===== src/rtl/spi_peripheral_pkg.sv =====
// Shared definitions for the SPI register-write target: register addresses,
// frame length and the frame-handling FSM state type.
package uwasic_spi_pkg;

    // Register map seen by pwm_peripheral
    localparam logic [6:0] ADDR_EN_OUT_LO = 7'h00;
    localparam logic [6:0] ADDR_EN_OUT_HI = 7'h01;
    localparam logic [6:0] ADDR_EN_PWM_LO = 7'h02;
    localparam logic [6:0] ADDR_EN_PWM_HI = 7'h03;
    localparam logic [6:0] ADDR_DUTY      = 7'h04;

    // One R/W bit, seven address bits, eight data bits
    localparam int FRAME_BITS = 16;

    typedef enum logic [1:0] {
        IDLE   = 2'd0,
        SHIFT  = 2'd1,
        COMMIT = 2'd2
    } spi_state_t;

endpackage


===== src/rtl/spi_peripheral_sync.sv =====
// Multi-stage synchronizer for one asynchronous pin, with single-cycle
// rise/fall pulses taken between the last synced stage and one delay flop.
// STAGES must be at least 2. RST_VAL is the idle level of the pin so that
// leaving reset does not fabricate an edge.
module spi_sync #(
    parameter int   STAGES  = 2,
    parameter logic RST_VAL = 1'b0
) (
    input  logic clk,
    input  logic rst_n,
    input  logic d_in,
    output logic q,
    output logic rise,
    output logic fall
);

    logic [STAGES-1:0] sync_q;
    logic [STAGES-1:0] sync_d;
    logic              dly_q;
    logic              dly_d;

    // Next state: shift the pin into the chain, delay the last stage by one
    always_comb begin
        sync_d = {sync_q[STAGES-2:0], d_in};
        dly_d  = sync_q[STAGES-1];
    end

    // Synchronizer and delay flops, reset to the pin's idle level
    always_ff @(posedge clk or negedge rst_n) begin
        if (!rst_n) begin
            sync_q <= {STAGES{RST_VAL}};
            dly_q  <= RST_VAL;
        end else begin
            sync_q <= sync_d;
            dly_q  <= dly_d;
        end
    end

    assign q    = sync_q[STAGES-1];
    assign rise = sync_q[STAGES-1] & ~dly_q;
    assign fall = ~sync_q[STAGES-1] & dly_q;

endmodule


===== src/rtl/spi_peripheral.sv =====
// SPI mode-0 target that accepts 16-bit register-write frames and drives the
// five control registers read by pwm_peripheral. All SPI pins are treated as
// asynchronous and oversampled on clk, so sclk phases must each last at least
// four clk periods.
// Optional build macro SPI_READBACK_EN: frames with R/W = 0 return the
// addressed register on cipo; without it cipo is tied low.
module spi_peripheral #(
    parameter int FRAME_BITS  = uwasic_spi_pkg::FRAME_BITS,
    parameter int MAX_ADDR    = 4,
    parameter int SYNC_STAGES = 2
) (
    input  logic       clk,
    input  logic       rst_n,
    input  logic       sclk,
    input  logic       copi,
    input  logic       ncs,
    output logic       cipo,
    output logic [7:0] en_reg_out_7_0,
    output logic [7:0] en_reg_out_15_8,
    output logic [7:0] en_reg_pwm_7_0,
    output logic [7:0] en_reg_pwm_15_8,
    output logic [7:0] pwm_duty_cycle
);

    import uwasic_spi_pkg::*;

    // Counter reaches FRAME_BITS+1 to flag an overlong frame
    localparam int                CNT_W      = $clog2(FRAME_BITS + 2);
    localparam logic [CNT_W-1:0]  CNT_FULL   = CNT_W'(FRAME_BITS);
    localparam logic [CNT_W-1:0]  CNT_OVER   = CNT_W'(FRAME_BITS + 1);
    localparam logic [6:0]        MAX_ADDR_L = 7'(MAX_ADDR);

    logic sclk_s, sclk_rise, sclk_fall;
    logic copi_s, copi_rise, copi_fall;
    logic ncs_s, ncs_rise, ncs_fall;

    spi_sync #(.STAGES(SYNC_STAGES), .RST_VAL(1'b0)) u_sync_sclk (
        .clk  (clk),
        .rst_n(rst_n),
        .d_in (sclk),
        .q    (sclk_s),
        .rise (sclk_rise),
        .fall (sclk_fall)
    );

    spi_sync #(.STAGES(SYNC_STAGES), .RST_VAL(1'b0)) u_sync_copi (
        .clk  (clk),
        .rst_n(rst_n),
        .d_in (copi),
        .q    (copi_s),
        .rise (copi_rise),
        .fall (copi_fall)
    );

    // nCS idles high, so its synchronizer resets high
    spi_sync #(.STAGES(SYNC_STAGES), .RST_VAL(1'b1)) u_sync_ncs (
        .clk  (clk),
        .rst_n(rst_n),
        .d_in (ncs),
        .q    (ncs_s),
        .rise (ncs_rise),
        .fall (ncs_fall)
    );

    // Synchronizer outputs not needed in every build
    logic unused_sync;
    assign unused_sync = ^{sclk_s, sclk_fall, copi_rise, copi_fall, ncs_s};

    spi_state_t            state_q, state_d;
    logic [CNT_W-1:0]      cnt_q, cnt_d;
    logic [FRAME_BITS-1:0] shreg_q, shreg_d;
    logic                  fall_pend_q, fall_pend_d;
    logic [7:0]            en_out_lo_q, en_out_lo_d;
    logic [7:0]            en_out_hi_q, en_out_hi_d;
    logic [7:0]            en_pwm_lo_q, en_pwm_lo_d;
    logic [7:0]            en_pwm_hi_q, en_pwm_hi_d;
    logic [7:0]            duty_q, duty_d;

    logic [6:0]            frame_addr;
    logic [7:0]            frame_data;
    logic                  frame_ok;

    assign frame_addr = shreg_q[FRAME_BITS-2 -: 7];
    assign frame_data = shreg_q[7:0];
    // Only an exact-length write to a mapped address is committed
    assign frame_ok   = (cnt_q == CNT_FULL) && shreg_q[FRAME_BITS-1] &&
                        (frame_addr <= MAX_ADDR_L);

    // Frame FSM: collect bits while nCS is low, then commit for one cycle
    always_comb begin
        state_d     = state_q;
        cnt_d       = cnt_q;
        shreg_d     = shreg_q;
        fall_pend_d = fall_pend_q;
        en_out_lo_d = en_out_lo_q;
        en_out_hi_d = en_out_hi_q;
        en_pwm_lo_d = en_pwm_lo_q;
        en_pwm_hi_d = en_pwm_hi_q;
        duty_d      = duty_q;

        case (state_q)
            IDLE: begin
                if (ncs_fall || fall_pend_q) begin
                    state_d     = SHIFT;
                    cnt_d       = '0;
                    shreg_d     = '0;
                    fall_pend_d = 1'b0;
                end
            end
            SHIFT: begin
                if (ncs_rise) begin
                    state_d = COMMIT;
                end else if (sclk_rise) begin
                    shreg_d = {shreg_q[FRAME_BITS-2:0], copi_s};
                    if (cnt_q != CNT_OVER) begin
                        cnt_d = cnt_q + 1'b1;
                    end
                end
            end
            COMMIT: begin
                state_d = IDLE;
                // A frame start seen here is replayed in the following IDLE cycle
                if (ncs_fall) begin
                    fall_pend_d = 1'b1;
                end
                if (frame_ok) begin
                    case (frame_addr)
                        ADDR_EN_OUT_LO: en_out_lo_d = frame_data;
                        ADDR_EN_OUT_HI: en_out_hi_d = frame_data;
                        ADDR_EN_PWM_LO: en_pwm_lo_d = frame_data;
                        ADDR_EN_PWM_HI: en_pwm_hi_d = frame_data;
                        ADDR_DUTY:      duty_d      = frame_data;
                        default:        ;
                    endcase
                end
            end
            default: begin
                state_d = IDLE;
            end
        endcase
    end

    // FSM, frame capture and register flops
    always_ff @(posedge clk or negedge rst_n) begin
        if (!rst_n) begin
            state_q     <= IDLE;
            cnt_q       <= '0;
            shreg_q     <= '0;
            fall_pend_q <= 1'b0;
            en_out_lo_q <= 8'h00;
            en_out_hi_q <= 8'h00;
            en_pwm_lo_q <= 8'h00;
            en_pwm_hi_q <= 8'h00;
            duty_q      <= 8'h00;
        end else begin
            state_q     <= state_d;
            cnt_q       <= cnt_d;
            shreg_q     <= shreg_d;
            fall_pend_q <= fall_pend_d;
            en_out_lo_q <= en_out_lo_d;
            en_out_hi_q <= en_out_hi_d;
            en_pwm_lo_q <= en_pwm_lo_d;
            en_pwm_hi_q <= en_pwm_hi_d;
            duty_q      <= duty_d;
        end
    end

    assign en_reg_out_7_0  = en_out_lo_q;
    assign en_reg_out_15_8 = en_out_hi_q;
    assign en_reg_pwm_7_0  = en_pwm_lo_q;
    assign en_reg_pwm_15_8 = en_pwm_hi_q;
    assign pwm_duty_cycle  = duty_q;

`ifdef SPI_READBACK_EN
    logic [7:0] tx_q, tx_d;
    logic [7:0] rd_byte;
    logic [7:0] rd_val;

    // Read side: load the addressed register after the 8th rising edge,
    // hold its MSB through rising edge 9, then shift on each falling edge
    always_comb begin
        tx_d    = tx_q;
        rd_byte = {shreg_q[6:0], copi_s};
        rd_val  = 8'h00;
        if (rd_byte[6:0] <= MAX_ADDR_L) begin
            case (rd_byte[6:0])
                ADDR_EN_OUT_LO: rd_val = en_out_lo_q;
                ADDR_EN_OUT_HI: rd_val = en_out_hi_q;
                ADDR_EN_PWM_LO: rd_val = en_pwm_lo_q;
                ADDR_EN_PWM_HI: rd_val = en_pwm_hi_q;
                ADDR_DUTY:      rd_val = duty_q;
                default:        rd_val = 8'h00;
            endcase
        end

        if (state_q == IDLE) begin
            if (ncs_fall || fall_pend_q) begin
                tx_d = 8'h00;
            end
        end else if (state_q == SHIFT && !ncs_rise) begin
            if (sclk_rise && cnt_q == CNT_W'(7)) begin
                tx_d = rd_byte[7] ? 8'h00 : rd_val;
            end else if (sclk_fall && cnt_q >= CNT_W'(9)) begin
                tx_d = {tx_q[6:0], 1'b0};
            end
        end
    end

    // Transmit shift register
    always_ff @(posedge clk or negedge rst_n) begin
        if (!rst_n) begin
            tx_q <= 8'h00;
        end else begin
            tx_q <= tx_d;
        end
    end

    assign cipo = ncs_s ? 1'b0 : tx_q[7];
`else
    assign cipo = 1'b0;
`endif

endmodule


===== config.mk =====
export PLATFORM = ihp-sg13g2
export DESIGN_NAME = spi_peripheral
export DESIGN_NICKNAME = d
export VERILOG_FILES = /design/src/rtl/spi_peripheral_pkg.sv /design/src/rtl/spi_peripheral_sync.sv /design/src/rtl/spi_peripheral.sv
export SDC_FILE = /design/constraint.sdc
export NUM_CORES = 1
export LEC_CHECK = 0
export BUFFER_PORTS_ARGS = -buffer_cell sg13g2_buf_4
export CORE_MARGIN = 20
export CORE_UTILIZATION = 60
export DETAILED_ROUTE_END_ITERATION = 8
export GPL_TIMING_DRIVEN = 0
export MAX_ROUTING_LAYER = Metal4
export PLACE_DENSITY = 0.87
export RECOVER_POWER = 50
export SYNTH_ARGS = -nofsm -noshare
export SYNTH_HDL_FRONTEND = slang
export SYNTH_SLANG_ARGS = --single-unit

===== constraint.sdc =====
create_clock -name clk -period 3.75 [get_ports clk]
set_input_delay 0.75 -clock clk [delete_from_list [all_inputs] [get_ports clk]]
set_output_delay 0.75 -clock clk [all_outputs]
set_load 0.05 [all_outputs]

---- Word level (Yosys, flattened, before mapping) ----
Index checks and enable logic that the tools add are counted.
word-level totals
  bits of input ports ..................... 5
  flip-flop bits (word level) ............. 72
operators by class
  add/subtract/negate cells ............... 1
  $lt $le $gt $ge ......................... 1
  reductions and logical operators ........ 16
  equality and inequality tests ........... 14
  multiplexer cells ....................... 15
  bitwise gates (word level) .............. 6
operators with widths
  operator               count
  $mux W16               3
  $pmux W16 S2           1
  $mux W5                4
  $reduce_and A3 Y1      6
  $eq A7 B2 Y1 const B   2
  $ne A2 B2 Y1 const B   6
  $pmux W5 S2            1
  $eq A7 B1 Y1 const B   1
  $eq A7 B3 Y1 const B   1
  $le A7 B3 Y1 const B   1
  $logic_not A7 Y1       1
  $add A5 B1 Y5 const B  1
  $eq A5 B5 Y1 const B   1
  $ne A5 B5 Y1 const B   1
  $reduce_and A5 Y1      1
  $mux W2                2
  $pmux W2 S2            1
  $reduce_and A4 Y1      1
  $reduce_bool A2 Y1     2
  $and A1 B1 Y1          3
  $not A1 Y1             3
  $eq A2 B1 Y1 const B   1
  $eq A2 B2 Y1 const B   1
  $logic_and A1 B1 Y1    2
  other kinds (5)        6

---- Logic depth before layout (Yosys ltp) ----
Gate-level depths: netlist (run 1).
  depth after elaboration ................. 5
  depth in mapped cells ................... 6
  depth with buffers taken out ............ 4

---- Hierarchy ----
Synthesis (run 1) repeated with hierarchy kept, for this count alone.
unflattened totals
  cells, all modules ...................... 226
  area total of the unflattened synthesis .. 5,628.3 um^2
modules (own cells, without submodules)
  module                       area each (um^2)  cells an instance  times used
  spi_peripheral               5,114.8           209                1
  spi_sync at u_sync_copi ...  165.1             5                  2
  spi_sync at u_sync_ncs       183.3             7                  1

---- Worst setup path before layout (run 1) ----
OpenSTA, ideal clock, no wires.
  kind .................................... register -> register
  start point ............................. reg state_q[1]
  end point ............................... reg en_out_lo_q[0] (netlist: en_reg_out_7_0[0])
  period minus slack after synthesis ...... 1.301 ns
  data arrival time ....................... 1.177 ns
  slack ................................... 2.449 ns
  cell stages (with the launch flop) ...... 5
  path through ............................ dfrbpq_1 -> nor2b_2 -> nand4_1 -> nor4_2 -> mux2_1
on the way
  cells in the longest elaborated chain, start to end .. 2
ends and longest elaborated chain
  element                      line                   text
  from (decl)                  spi_peripheral.sv:69   spi_state_t state_q, state_d;
  from (signal assigned)       spi_peripheral.sv:156  state_q <= state_d;
  $eq A2 B2 Y1                 spi_peripheral.sv:101  case (state_q)
  $reduce_and A3 Y1 (no line)  --
  to (signal assigned)         spi_peripheral.sv:160  en_out_lo_q <= en_out_lo_d;
  to (decl)                    spi_peripheral.sv:73   logic [7:0] en_out_lo_q, en_out_lo_d;
Every way passes these cells.
A chain may end at the register's enable or synchronous reset.

---- Final worst setup path (run 1) ----
  start point ............................. reg state_q[1]
  end point ............................... reg en_out_lo_q[2] (netlist: en_reg_out_7_0[2])
Same word-level chain as after synthesis.

==> results of run 1 <==
routing by layer:
layer	vias to the layer above	wire [µm]	track usage, %
Metal1	966	-	-
Metal2	881	5330	21.5
Metal3	33	3860	10.7
Metal4	0	104	0
Metal5	-	0	-
logic make-up after synthesis:
kind of cell / Yosys count
AO/OA/AOI/OAI: 14
buffers and inverters: 15
flip-flops: 72
multiplexers: 57
other: 1
AND/OR/NAND/NOR: 56
flip-flops by register name, summed over array words and instances, names as in the netlist:
signal,cells
shreg_q,16
en_reg_out_15_8,8
en_reg_out_7_0,8
en_reg_pwm_15_8,8
en_reg_pwm_7_0,8
pwm_duty_cycle,8
cnt_q,5
state_q,2
u_sync_copi.sync_q,2
u_sync_ncs.sync_q,2
u_sync_sclk.sync_q,2
fall_pend_q,1
u_sync_ncs.dly_q,1
u_sync_sclk.dly_q,1
report_power, final:
| part | internal, mW | switching [mW] | total [mW] |
|---|---|---|---|
| clock | 0.328 | 0.208 | 0.536 |
| combinational | 0.108 | 0.107 | 0.215 |
| sequential | 1.11 | 0.0475 | 1.16 |
through the flow:
| stage | util, % | cells | hold WS [ns] | instance area, µm² |
|---|---|---|---|---|
| after CTS | 76.9 | 301 | 0.193 | 6560 |
| after global placement | 70.3 | 259 | 0.185 | 6000 |
| after global routing | 76.8 | 301 | 0.195 | 6560 |
| after detailed placement | 71.8 | 276 | 0.184 | 6130 |
| after floorplan | - | 215 | 0.184 | 5370 |
| final | 76.8 | 301 | 0.191 | 6560 |
worst max-delay path, cell delays in order, from the launching register on:
cell	delay, ns
dfrbpq_1	0.21
nor2b_2	0.13
nand4_1	0.35
nor4_2	0.68
mux2_1	0.29
cell usage after synthesis:
cell / count
mux2_1: 57
or4_1: 2
nor2b_1: 4
o21ai_1: 5
buf_1: 7
buf_4: 1
and2_1: 16
dfrbpq_1: 72
inv_1: 7
nand3_1: 2
nor4_2: 3
a21oi_1: 5
nand2b_1: 5
tielo: 1
a22oi_1: 3
nor2_2: 1
nand4_1: 2
nand2_1: 2
or2_1: 6
nand3b_1: 1
a21o_1: 1
and3_1: 1
nor2_1: 9
nor2b_2: 2
worst paths after layout:
| kind | startpoint | depth (start not counted) | endpoint |
|---|---|---|---|
| max reg2reg | state_q[1] | 4 | en_reg_out_7_0[2] |
| max | state_q[1] | 4 | en_reg_out_7_0[2] |
| max in group asynchronous | rst_n | 3 | en_reg_pwm_15_8[6] |
| min reg2reg | u_sync_copi.sync_q[0] | 0 | u_sync_copi.sync_q[1] |
| min in group asynchronous | rst_n | 2 | shreg_q[1] |
| min | u_sync_copi.sync_q[0] | 0 | u_sync_copi.sync_q[1] |
area by class of cell:
type | count | area, µm² | share of cell area (%)
buffer | 8 | 65.3 | 0.996
clock buffer | 17 | 392 | 5.98
clock inverter | 8 | 43.5 | 0.664
inverter | 7 | 38.1 | 0.581
multi-input combinational | 127 | 1730 | 26.3
sequential | 72 | 3530 | 53.8
tie | 1 | 7.26 | 0.111
timing repair buffer | 61 | 755 | 11.5
==> flow_results.org, run 1 <==
** Route
- Using the TritonRoute via totals, the vias-per-cell ratio works out to 6.25.
- Dividing the detail-routed wire length by the instance count gives 30.9 µm.
- Wirelength, routed :: 9.29 mm
- Count of antenna-violating nets left after detailed routing :: 0
- The first detailed-routing pass ran for 4 iterations.
- Across all layers, the routed design uses 1880 vias.
- In the routed design, unresolved DRC markers number 0.
- The first routing iteration left 121 violations.

** Timing
- For the final routed database, the setup TNS stands at 0 ns.
- Hold Violations, Final :: 0
- The worst path in the final design needs a cycle of 1.79 ns, including I/O delays and setup.
- Setup repair after global routing missed its margin :: no
- The clock arrives with 0.00976 ns of skew.
- Headroom to the max-slew limit came out at 71.3%.
- The max-fanout violation count is 1.
- Setup violations remaining at the end of the flow were counted as 0.
- Slew of the pin with the lowest slew margin :: 0.719 ns
- Maximum achievable frequency :: 559 MHz
- The max-slew violation total from the final report was 0.
- Setup slack on the critical path of the routed design comes to 1.96 ns.
- Portion of the clock cycle consumed by the worst path in the final layout :: 47.7%

** Clock network
- Clock sink total :: 72
- CTS Hold Buffers Added :: 0
- For the worst-skew pair, the clock arrives at the later sink with an insertion delay of 0.34 ns.
- Number of H-tree levels :: 4
- Post-CTS repair timing setup buffer count :: 0
- After clock tree synthesis, the clock-pin slew on the worst setup and hold paths is 0.03 ns.
- Post-CTS resize count :: 0
- Clock Tree Root :: buf_4
- In this run, CTS created clock tree buffers numbering 17.
- Maximum clock insertion buffer count :: 2
- TritonCTS built the clock tree.

** Logic synthesis
- Synthesis produced a netlist whose cell count is 215.
- Summing the areas of all compound-gate instances in the mapped netlist gives 2.53% of the synthesized area.
- YS warnings :: 1
- The netlist uses 24 different library cells.
- Summed over its instances, the top area cell type makes up 65.7% of the synthesized netlist area.
- Area share of and/or/nand/nor cells after synthesis :: 10.4%
- Synthesized flop and latch total :: 72
- Dividing the synthesized area by the synthesized cell count gives 25.0 µm².
- Top area cells in the synthesized netlist :: dfrbpq_1, mux2_1, and2_1, nor2_1, nor4_2
- Share of the yosys chip area belonging to registers :: 65.7%
- Parity-gate share of the synthesized area counting xor and xnor cells :: 0%
- After synthesis the cells add up to 0.00537 mm².
- Main combinational cell family by area after synthesis :: multiplexers
- Summed over all instances, the cell type with the most area after synthesis is dfrbpq_1.
- Number of nets in the synthesized netlist :: 220
- Mux cell area share after synthesis :: 19.3%

** Place
- Post-Place Setup Slack :: 2.03 ns
- Buffers placed on the I/O ports in this run total 44.
- The HPWL after detailed placement is 6.53 mm.
- Global placement routability congestion :: 0.580

** Floorplanning
- The die covers 0.0181 mm².
- The floorplan step defined a core boundary enclosing 0.00853 mm².
- In this run the count of I/O pins placed on the die edge is 46.
- Tap insertion was completed with 0 tapcells.
- The initial utilization of the core area, before any placement, comes to 62.9%.
- Row count :: 24
- The die is 135 µm wide.
- Measured along the y axis, the die boundary spans 135 µm.

** Worst setup path
- Data arrival time of the critical path :: 2.00 ns
- Slack of the worst reg-to-reg path :: 1.96 ns
- Data required time of the critical path :: 3.96 ns
- Startpoint kind of the worst setup timing path :: flop
- The critical path in this run is classified as reg2reg.
- Critical-path maximum fanout :: 8
- The worst setup path is captured at a flop.

** Min path
- Path class of the lowest-slack min-delay path :: reg2reg

** Finish
- The net count of the finished layout is 300.
- Number of antenna repair diodes :: 0
- Relative area change from synthesis to final layout :: 22.2%
- Fraction of layout instances using a drive strength above 1 :: 21.3%
- Filler cell count in the final layout :: 291
- Commonest non-fill, non-tap cell in the layout :: dfrbpq_1
- In the layout the commonest cells are dfrbpq_1, mux2_1, buf_4, buf_1.

** Power
- Total power for the finished layout comes to 1.91 mW.
- Across the VDD grid, the largest voltage drop is 1740 µV.
- Pleak :: 184 nW
- Dividing total power by cell area gives a power density of 292 mW/mm².

** Global routing
- First-pass GRT wire length :: 14.7 mm
- Overflow after GRT :: 0
- Pin count of the biggest net entering global routing :: 17
- The number of antenna violations at the first check in global routing came to 0.
- Across every metal layer, demand over resource in global routing totals 10.7%.
- Via count of the first global-routing pass :: 1985

** Flow run
- Number of max-cap violations :: 0

** Status
- The checks that failed: max-fanout violations.
- The flow ran to the end, but the final reports show violations.
Power figures use the tool's default switching activity.
==> inputs of run 2 (changes only) <==
--- a/config.mk
+++ b/config.mk
@@ -7,11 +7,11 @@
 export LEC_CHECK = 0
 export BUFFER_PORTS_ARGS = -buffer_cell sg13g2_buf_4
 export CORE_MARGIN = 20
-export CORE_UTILIZATION = 60
+export CORE_UTILIZATION = 50
 export DETAILED_ROUTE_END_ITERATION = 8
 export GPL_TIMING_DRIVEN = 0
 export MAX_ROUTING_LAYER = Metal4
-export PLACE_DENSITY = 0.87
+export PLACE_DENSITY = 0.77
 export RECOVER_POWER = 50
 export SYNTH_ARGS = -nofsm -noshare
 export SYNTH_HDL_FRONTEND = slang
==> constraint.sdc (replaced) <==
create_clock -name clk -period 1.52 [get_ports clk]
set_input_delay 0.304 -clock clk [delete_from_list [all_inputs] [get_ports clk]]
set_output_delay 0.304 -clock clk [all_outputs]
set_load 0.05 [all_outputs]
==> flow_results.org, run 2 (same netlist as run 1, synthesis figures left out) <==
** Global routing
- The overflow left after global routing was 0 (unchanged).
- The total global-route track usage was 8.41% (-2.3 points).
- The number of global-route vias before repair came to 1948 (-1.9%).
- The wire length of the first global-routing pass came to 13.2 mm (-9.8%).
- Number of antenna violations at the first check in global routing :: 0 (unchanged)
- Pin count of the biggest net entering global routing :: 17 (unchanged)

** Finish
- Number of flip-flops under the largest register name :: 16 (unchanged)
- Total area of sequential cells :: 0.00353 mm² (unchanged)
- The share of the core filled with cells in the final layout was 64.8% (-12 points).
- The number of nets in the layout was 306 (+2.0%).
- Number of antenna repair diodes :: 0 (unchanged)
- The area taken by multi-input logic gates came to 0.00173 mm² (unchanged).
- The fraction of layout cells with a size suffix above 1 came to 19.5% (-1.7 points).
- Counting flops per register, the top entry is shreg_q.
- Cell Count, Final, Fillers Out :: 307 (+2.0%)
- Filler cell count in the final layout :: 465 (+60%)
- Most used cells in the layout excluding fill and tap cells :: dfrbpq_1, mux2_1, buf_4, buf_1, buf_8
- The library cell used most frequently in the layout, excluding fill and tap cells, is dfrbpq_1.
- Compared with the post-synthesis result, the final layout area differs by 22.5%.

** Floorplanning
- Effective utilization at floorplan :: 52.9% (-10 points)
- Die area :: 0.0206 mm² (+14%)
- Row count :: 26 (+8.3%)
- The standard cell core area came to 0.0101 mm² (+19%).
- The well-tap cell count came to 0 (unchanged).
- Die X :: 144 µm (+6.7%)
- The vertical die dimension is 144 µm (+6.7%).
- I/O pins :: 46 (unchanged)

** Timing
- The final hold violation count is 0 (unchanged).
- The headroom to the max-slew limit came to 86.6% (+15 points).
- Sum Neg Setup Slack :: 0 ns (unchanged)
- The total of endpoints with negative setup slack in the final report was 0 (unchanged).
- The transition at the pin with the smallest max-transition slack was 0.337 ns (-0.383 ns).
- The final setup skew came to 0.00266 ns (-0.00711 ns).
- Pins over their fanout limit :: 1 (unchanged)
- Worst path setup slack after routing :: 0.0986 ns (-1.86 ns)
- Setup repair after global routing missed its margin :: no
- The minimum clock period after layout came to 1.42 ns (-0.369 ns).
- The maximum achievable frequency was 704 MHz (+26%).
- Portion of the clock cycle consumed by the worst path in the final layout :: 93.5% (+46 points)
- The max-slew violation total from the final report is 0 (unchanged).

** Worst setup path
- Critical-path maximum fanout :: 8 (unchanged)
- The worst register-to-register path begins at state_q[1].
- Data required time of the critical path :: 1.73 ns (-2.23 ns)
- The critical path in this run is classified as reg2reg.
- The arrival time of the worst setup path is 1.63 ns (-0.37 ns).
- Worst-path cell with the longest stage delay :: nand4_1
- On the critical path the largest part of the delay comes from simple AND/OR/NAND/NOR gates.
- Buf+Inv Stages, Crit Path :: 1 (+1)
- Logic depth of the worst register-to-register path :: 5 (+1)
- Endpoint of the most critical register-to-register path :: en_reg_out_15_8[7]
- Crit-path max cell delay :: 0.32 ns (-0.36 ns)
- STA classifies the critical path endpoint as a flop.
- Cell Chain, Critical Path :: nor2b_2 > nand4_1 > or4_1 > buf_1 > mux2_1
- Slack of the worst reg-to-reg path :: 0.1 ns (-1.86 ns)
- The worst setup path is launched from a flop.

** Clock network
- Clock tree from TritonCTS :: done
- The tree is rooted in a buf_4.
- Post-CTS repair timing setup buffer count :: 7 (+7)
- Clock network latency to the later pin of the worst-skew pair :: 0.33 ns (about the same)
- Maximum clock insertion buffer count :: 2 (unchanged)
- The number of levels the H-tree was split into was 4 (unchanged).
- The clock-pin slew of the registers on the worst-case setup and hold paths was 0.03 ns (about the same).
- Clock sink total :: 72 (unchanged)
- Number of CTS-inserted buffers :: 17 (unchanged)
- The number of gates resized after CTS came to 0 (unchanged).
- The quantity of hold-fixing buffers added after cts came to 0 (unchanged).

** Route
- The final antenna-violating net count came to 0 (unchanged).
- The via density per instance is 5.85 (-6.4%).
- Number of violations reported at the end of detailed-routing iteration 0 :: 84 (-31%)
- The average wire length per cell after detail routing was 27.7 µm (-10%).
- The detailed-route DRC error count came to 0 (unchanged).
- Wirelength, routed :: 8.50 mm (-8.5%)
- The total number of vias was 1795 (-4.5%).
- Number of iterations in the first detailed-routing pass :: 4 (unchanged)

** Min path
- The depth of the worst hold-timing path was 1 (+1).
- The min-delay analysis places its worst path in the category in2reg.
- Worst Hold Endpoint :: u_sync_sclk.sync_q[0]
- The worst hold path begins at sclk.

** Power
- Largest voltage drop on the vdd net :: 7710 µV (+340%)
- Pleak :: 270 nW (+47%)
- The total power is 4.68 mW (+140%).
- The power density over the cells is 711 mW/mm² (+140%).

** Status
- Outcome :: finished, violations left
- Violations in the final reports :: max-fanout violations

** Place
- The placed instance count is 275 (-0.36%).
- The global placement routability congestion came to 0.583 (+0.40%).
- Number of buffer cells added on primary ports :: 44 (unchanged)
- HPWL after detailed placement :: 6.10 mm (-6.6%)
- Post-Place Setup Slack :: -0.173 ns (-2.20 ns)

** Flow run
- The number of max-cap violations was 0 (unchanged).
run 2: worst max path at each step:
stage                     from                 end  slack (ns)  cells past startpoint
floorplan           state_q[1]   en_reg_out_7_0[0]        0.22                      4
global placement      cnt_q[0]   pwm_duty_cycle[7]       -0.13                      4
detailed placement    cnt_q[0]   pwm_duty_cycle[4]       -0.17                      4
CTS                 state_q[1]  en_reg_out_15_8[7]        0.10                      5
global route          cnt_q[0]  en_reg_out_15_8[7]       0.008                      5
finish              state_q[1]  en_reg_out_15_8[7]         0.1                      5
run 2: final cells by class:
type | instances | area share, %
tie cells | 1 | 0.110
clock inverters | 8 | 0.662
inverters | 7 | 0.580
clock buffers | 17 | 5.96
multi-input cells | 127 | 26.3
repair buffers | 67 | 11.8
flip-flops and latches | 72 | 53.7
plain buffers | 8 | 0.994
run 2: routing by layer:
layer	global-route usage, %	wire length, µm	vias to the layer above
Metal1	-	-	982
Metal2	15.5	4750	795
Metal3	9.38	3700	18
Metal4	0	45	0
Metal5	-	0	-
run 2: where the power goes:
part / switching (mW) / internal (mW)
registers: 0.110 / 2.74
clock network: 0.491 / 0.807
logic: 0.257 / 0.267
total: 0.858 / 3.82
run 2: metrics by stage:
stage	area, µm²	hold WS, ns
floorplan	5370	0.184
global placement	6000	0.185
detailed placement	6120	0.184
CTS	6640	0.0501
global route	6570	0.165
finish	6570	0.190
==> inputs of run 3 (changes only) <==
--- a/config.mk
+++ b/config.mk
@@ -5,13 +5,13 @@
 export SDC_FILE = /design/constraint.sdc
 export NUM_CORES = 1
 export LEC_CHECK = 0
-export BUFFER_PORTS_ARGS = -buffer_cell sg13g2_buf_4
 export CORE_MARGIN = 20
-export CORE_UTILIZATION = 50
+export CORE_UTILIZATION = 54
 export DETAILED_ROUTE_END_ITERATION = 8
+export DONT_BUFFER_PORTS = 1
 export GPL_TIMING_DRIVEN = 0
 export MAX_ROUTING_LAYER = Metal4
-export PLACE_DENSITY = 0.77
+export PLACE_DENSITY = 0.76
 export RECOVER_POWER = 50
 export SYNTH_ARGS = -nofsm -noshare
 export SYNTH_HDL_FRONTEND = slang
==> constraint.sdc (replaced) <==
create_clock -name clk -period 1.52 [get_ports clk]
set_input_delay 0.304 -clock clk [delete_from_list [all_inputs] [get_ports clk]]
set_output_delay 0.304 -clock clk [all_outputs]
set_load 0.005 [all_outputs]
==> flow_results.org, run 3 (same netlist as run 1, synthesis figures left out) <==
** Place
- Global placement routability congestion :: 0.600 (+3.1%)
- HPWL after detailed placement :: 5.20 mm (-15%)
- The pre-CTS setup slack came to -0.119 ns (+0.0543 ns).
- Cells after DPL :: 219 (-20%)
- Placement Cell Area :: 0.00539 mm² (-12%)
- The number of input and output port buffers inserted was 0 (-100%).

** Status
- Violations in the final reports :: max-fanout violations
- Outcome :: finished, violations left

** Clock network
- The clock sink count is 72 (unchanged).
- Clock network latency to the later pin of the worst-skew pair :: 0.33 ns (about the same)
- The CTS buffer count was 17 (unchanged).
- The number of levels the H-tree was split into came to 4 (unchanged).
- The buffer depth of the longest clock path came to 2 (unchanged).
- The clock-pin slew of the registers on the worst-case setup and hold paths came to 0.03 ns (about the same).
- TritonCTS built the clock tree.
- Clock tree synthesis selected as its root buffer the cell buf_4.

** Route
- The total number of vias came to 1587 (-12%).
- The detailed-route DRC error count came to 0 (unchanged).
- Wirelength, routed :: 7.72 mm (-9.2%)
- The number of design-rule violations left by the first detailed-router iteration came to 72 (-14%).
- The average wire length per cell after detail routing came to 30.6 µm (+11%).
- Number of iterations in the first detailed-routing pass :: 4 (unchanged)
- Average via count per standard cell :: 6.30 (+7.7%)
- The final antenna-violating net count came to 0 (unchanged).

** Finish
- Commonest non-fill, non-tap cell in the layout :: dfrbpq_1
- Register containing the most flip-flops in the final layout :: shreg_q
- The number of nets in the layout was 251 (-18%).
- The number of flip-flops under the largest register name came to 16 (unchanged).
- Relative area change from synthesis to final layout :: 10.9%
- Footprint of the multi-input gates :: 0.00173 mm² (unchanged)
- Number of antenna repair diodes :: 0 (unchanged)
- Total area of sequential cells :: 0.00353 mm² (unchanged)
- Fraction of layout instances using a drive strength above 1 :: 11.5% (-8.0 points)
- Post-route cell area :: 0.00595 mm² (-9.5%)
- Cell Count, Final, Fillers Out :: 252 (-18%)
- Filler cell count in the final layout :: 405 (-13%)
- In the layout the commonest cells are dfrbpq_1, mux2_1, buf_8, and2_1, inv_1.

** Floorplanning
- The number of rows created at floorplan came to 25 (-3.8%).
- The vertical die dimension was 140 µm (-2.7%).
- The initial cell density of the core is 57.1% (+4.2 points).
- Die area :: 0.0195 mm² (-5.4%)
- The standard cell core area was 0.00939 mm² (-7.4%).
- I/O pins :: 46 (unchanged)
- The die width came to 140 µm (-2.7%).
- The well-tap cell count came to 0 (unchanged).

** Worst setup path
- The reg-to-reg setup timing slack is 0.07 ns (-0.03 ns).
- Critical-path maximum fanout :: 8 (unchanged)
- The data required time at the worst endpoint was 1.72 ns (about the same).
- The worst setup path is captured at a flop.
- The arrival time of the worst setup path came to 1.66 ns (+0.03 ns).
- Type of the worst setup path :: reg2reg
- Logic depth of the worst register-to-register path :: 5 (unchanged)
- Endpoint of the most critical register-to-register path :: en_reg_pwm_15_8[1]
- The worst setup path is launched from a flop.
- In this run the critical register-to-register path is launched from cnt_q[0].

** Power
- Areal power density over the cells :: 779 mW/mm² (+9.5%)
- Sw Share :: 17.7% (-0.68 points)
- Combinational power share :: 10.5% (-0.7 points)
- The switching power total is 0.818 mW (-4.6%).
- The sequential group share of total power was 61.7% (+0.7 points).
- Clk network pwr share :: 27.8% (about the same)
- Design internal power :: 3.82 mW (about the same)
- The cell leakage power is 260 nW (-3.8%).
- Power, Total :: 4.63 mW (-0.91%)
- The maximum VDD drop came to 4990 µV (-35%).

** Global routing
- Pin count of the biggest net entering global routing :: 73 (+56)
- Global router's overall resource usage :: 7.99% (-0.42 points)
- The number of antenna violations at the first check in global routing came to 0 (unchanged).
- The overflow left after global routing came to 0 (unchanged).
- Via count of the first global-routing pass :: 1689 (-13%)
- First-pass GRT wire length :: 12.0 mm (-9.6%)

** Timing
- The transition at the pin with the smallest max-transition slack came to 0.377 ns (+0.0406 ns).
- Hold Violations, Final :: 0 (unchanged)
- Setup repair after global routing left no endpoint under its margin.
- The final critical-path share of the clock period is 95.7% (+2.2 points).
- The max-slew violation total from the final report came to 0 (unchanged).
- The maximum achievable frequency was 688 MHz (-2.3%).
- The max-fanout violation count came to 1 (unchanged).
- Slew HR :: 85.0% (-1.6 points)
- Total of endpoints with negative setup slack in the final report :: 0 (unchanged)
- Final critical delay including setup and external delays :: 1.45 ns (+0.0328 ns)
- Worst clock skew on the final layout :: 0.00561 ns (+0.00295 ns)
- Worst path setup slack after routing :: 0.0657 ns (-0.0328 ns)

** Flow run
- The number of max-cap violations was 0 (unchanged).

** Min path
- Path class of the lowest-slack min-delay path :: in2async
## run 3: cell count changes in the layout (fill, tap and decap cells not counted), sizes merged
cell / before / now
dlygate4sd2: 3 / 0
dlygate4sd3: 0 / 3
buf: 89 / 34
## run 3: power by group through the flow
stage | registers (mW) | clock network, mW | logic, mW
floorplan | 2.85 | 0 | 0.387
global placement | 2.88 | 0 | 0.449
detailed placement | 2.88 | 0 | 0.486
CTS | 2.86 | 1.32 | 0.488
global route | 2.87 | 1.39 | 0.535
finish | 2.86 | 1.29 | 0.487
## run 3: worst max-delay path, cell delays in order, from the launching register on
cell and delay, ns:
dfrbpq_1 0.23, nor2_1 0.09, nand4_1 0.35, or4_1 0.26, buf_1 0.21, mux2_1 0.19
## run 3: how the worst max path moves through the flow
stage | start | to | slack, ns | cells after the start
floorplan | state_q[1] | en_reg_out_7_0[0] | 0.22 | 4
finish | cnt_q[0] | en_reg_pwm_15_8[1] | 0.07 | 5
CTS | cnt_q[0] | en_reg_pwm_15_8[1] | 0.10 | 5
global route | cnt_q[0] | en_reg_pwm_15_8[1] | 0.008 | 5
global placement | cnt_q[0] | en_reg_pwm_7_0[6] | -0.09 | 4
detailed placement | cnt_q[0] | pwm_duty_cycle[1] | -0.12 | 4
## run 3: layer usage
layer,up-vias,track usage (%),wire [µm]
Metal1,871,-,-
Metal2,699,13.8,4110
Metal3,17,9.43,3480
Metal4,0,0.240,130
Metal5,-,-,0
## run 3: per-stage QoR
stage | setup TNS, ns | utilization, % | hold WS [ns]
global route | 0 | 63.4 | 0.0704
floorplan | 0 | - | 0.184
finish | 0 | 63.4 | 0.0781
detailed placement | -2.18 | 57.4 | 0.184
CTS | 0 | 63.2 | 0.0137
global placement | -1.48 | 57.1 | 0.185
## run 3: cell type report
type                       instances  area share [%]
timing repair buffer              12            2.50
inverter                           7           0.640
tie                                1           0.122
multi-input combinational        127            29.0
clock buffer                      17            6.59
buffer                             8            1.10
sequential                        72            59.3
clock inverter                     8           0.732
## run 3: what timing repair did
item | CTS | global route
setup endpoints to repair | 24 | 0
hold buffers | 2 | 1
hold endpoints to repair | 2 | 1
setup buffers | 5 | 0
resized for setup | 0 | 0
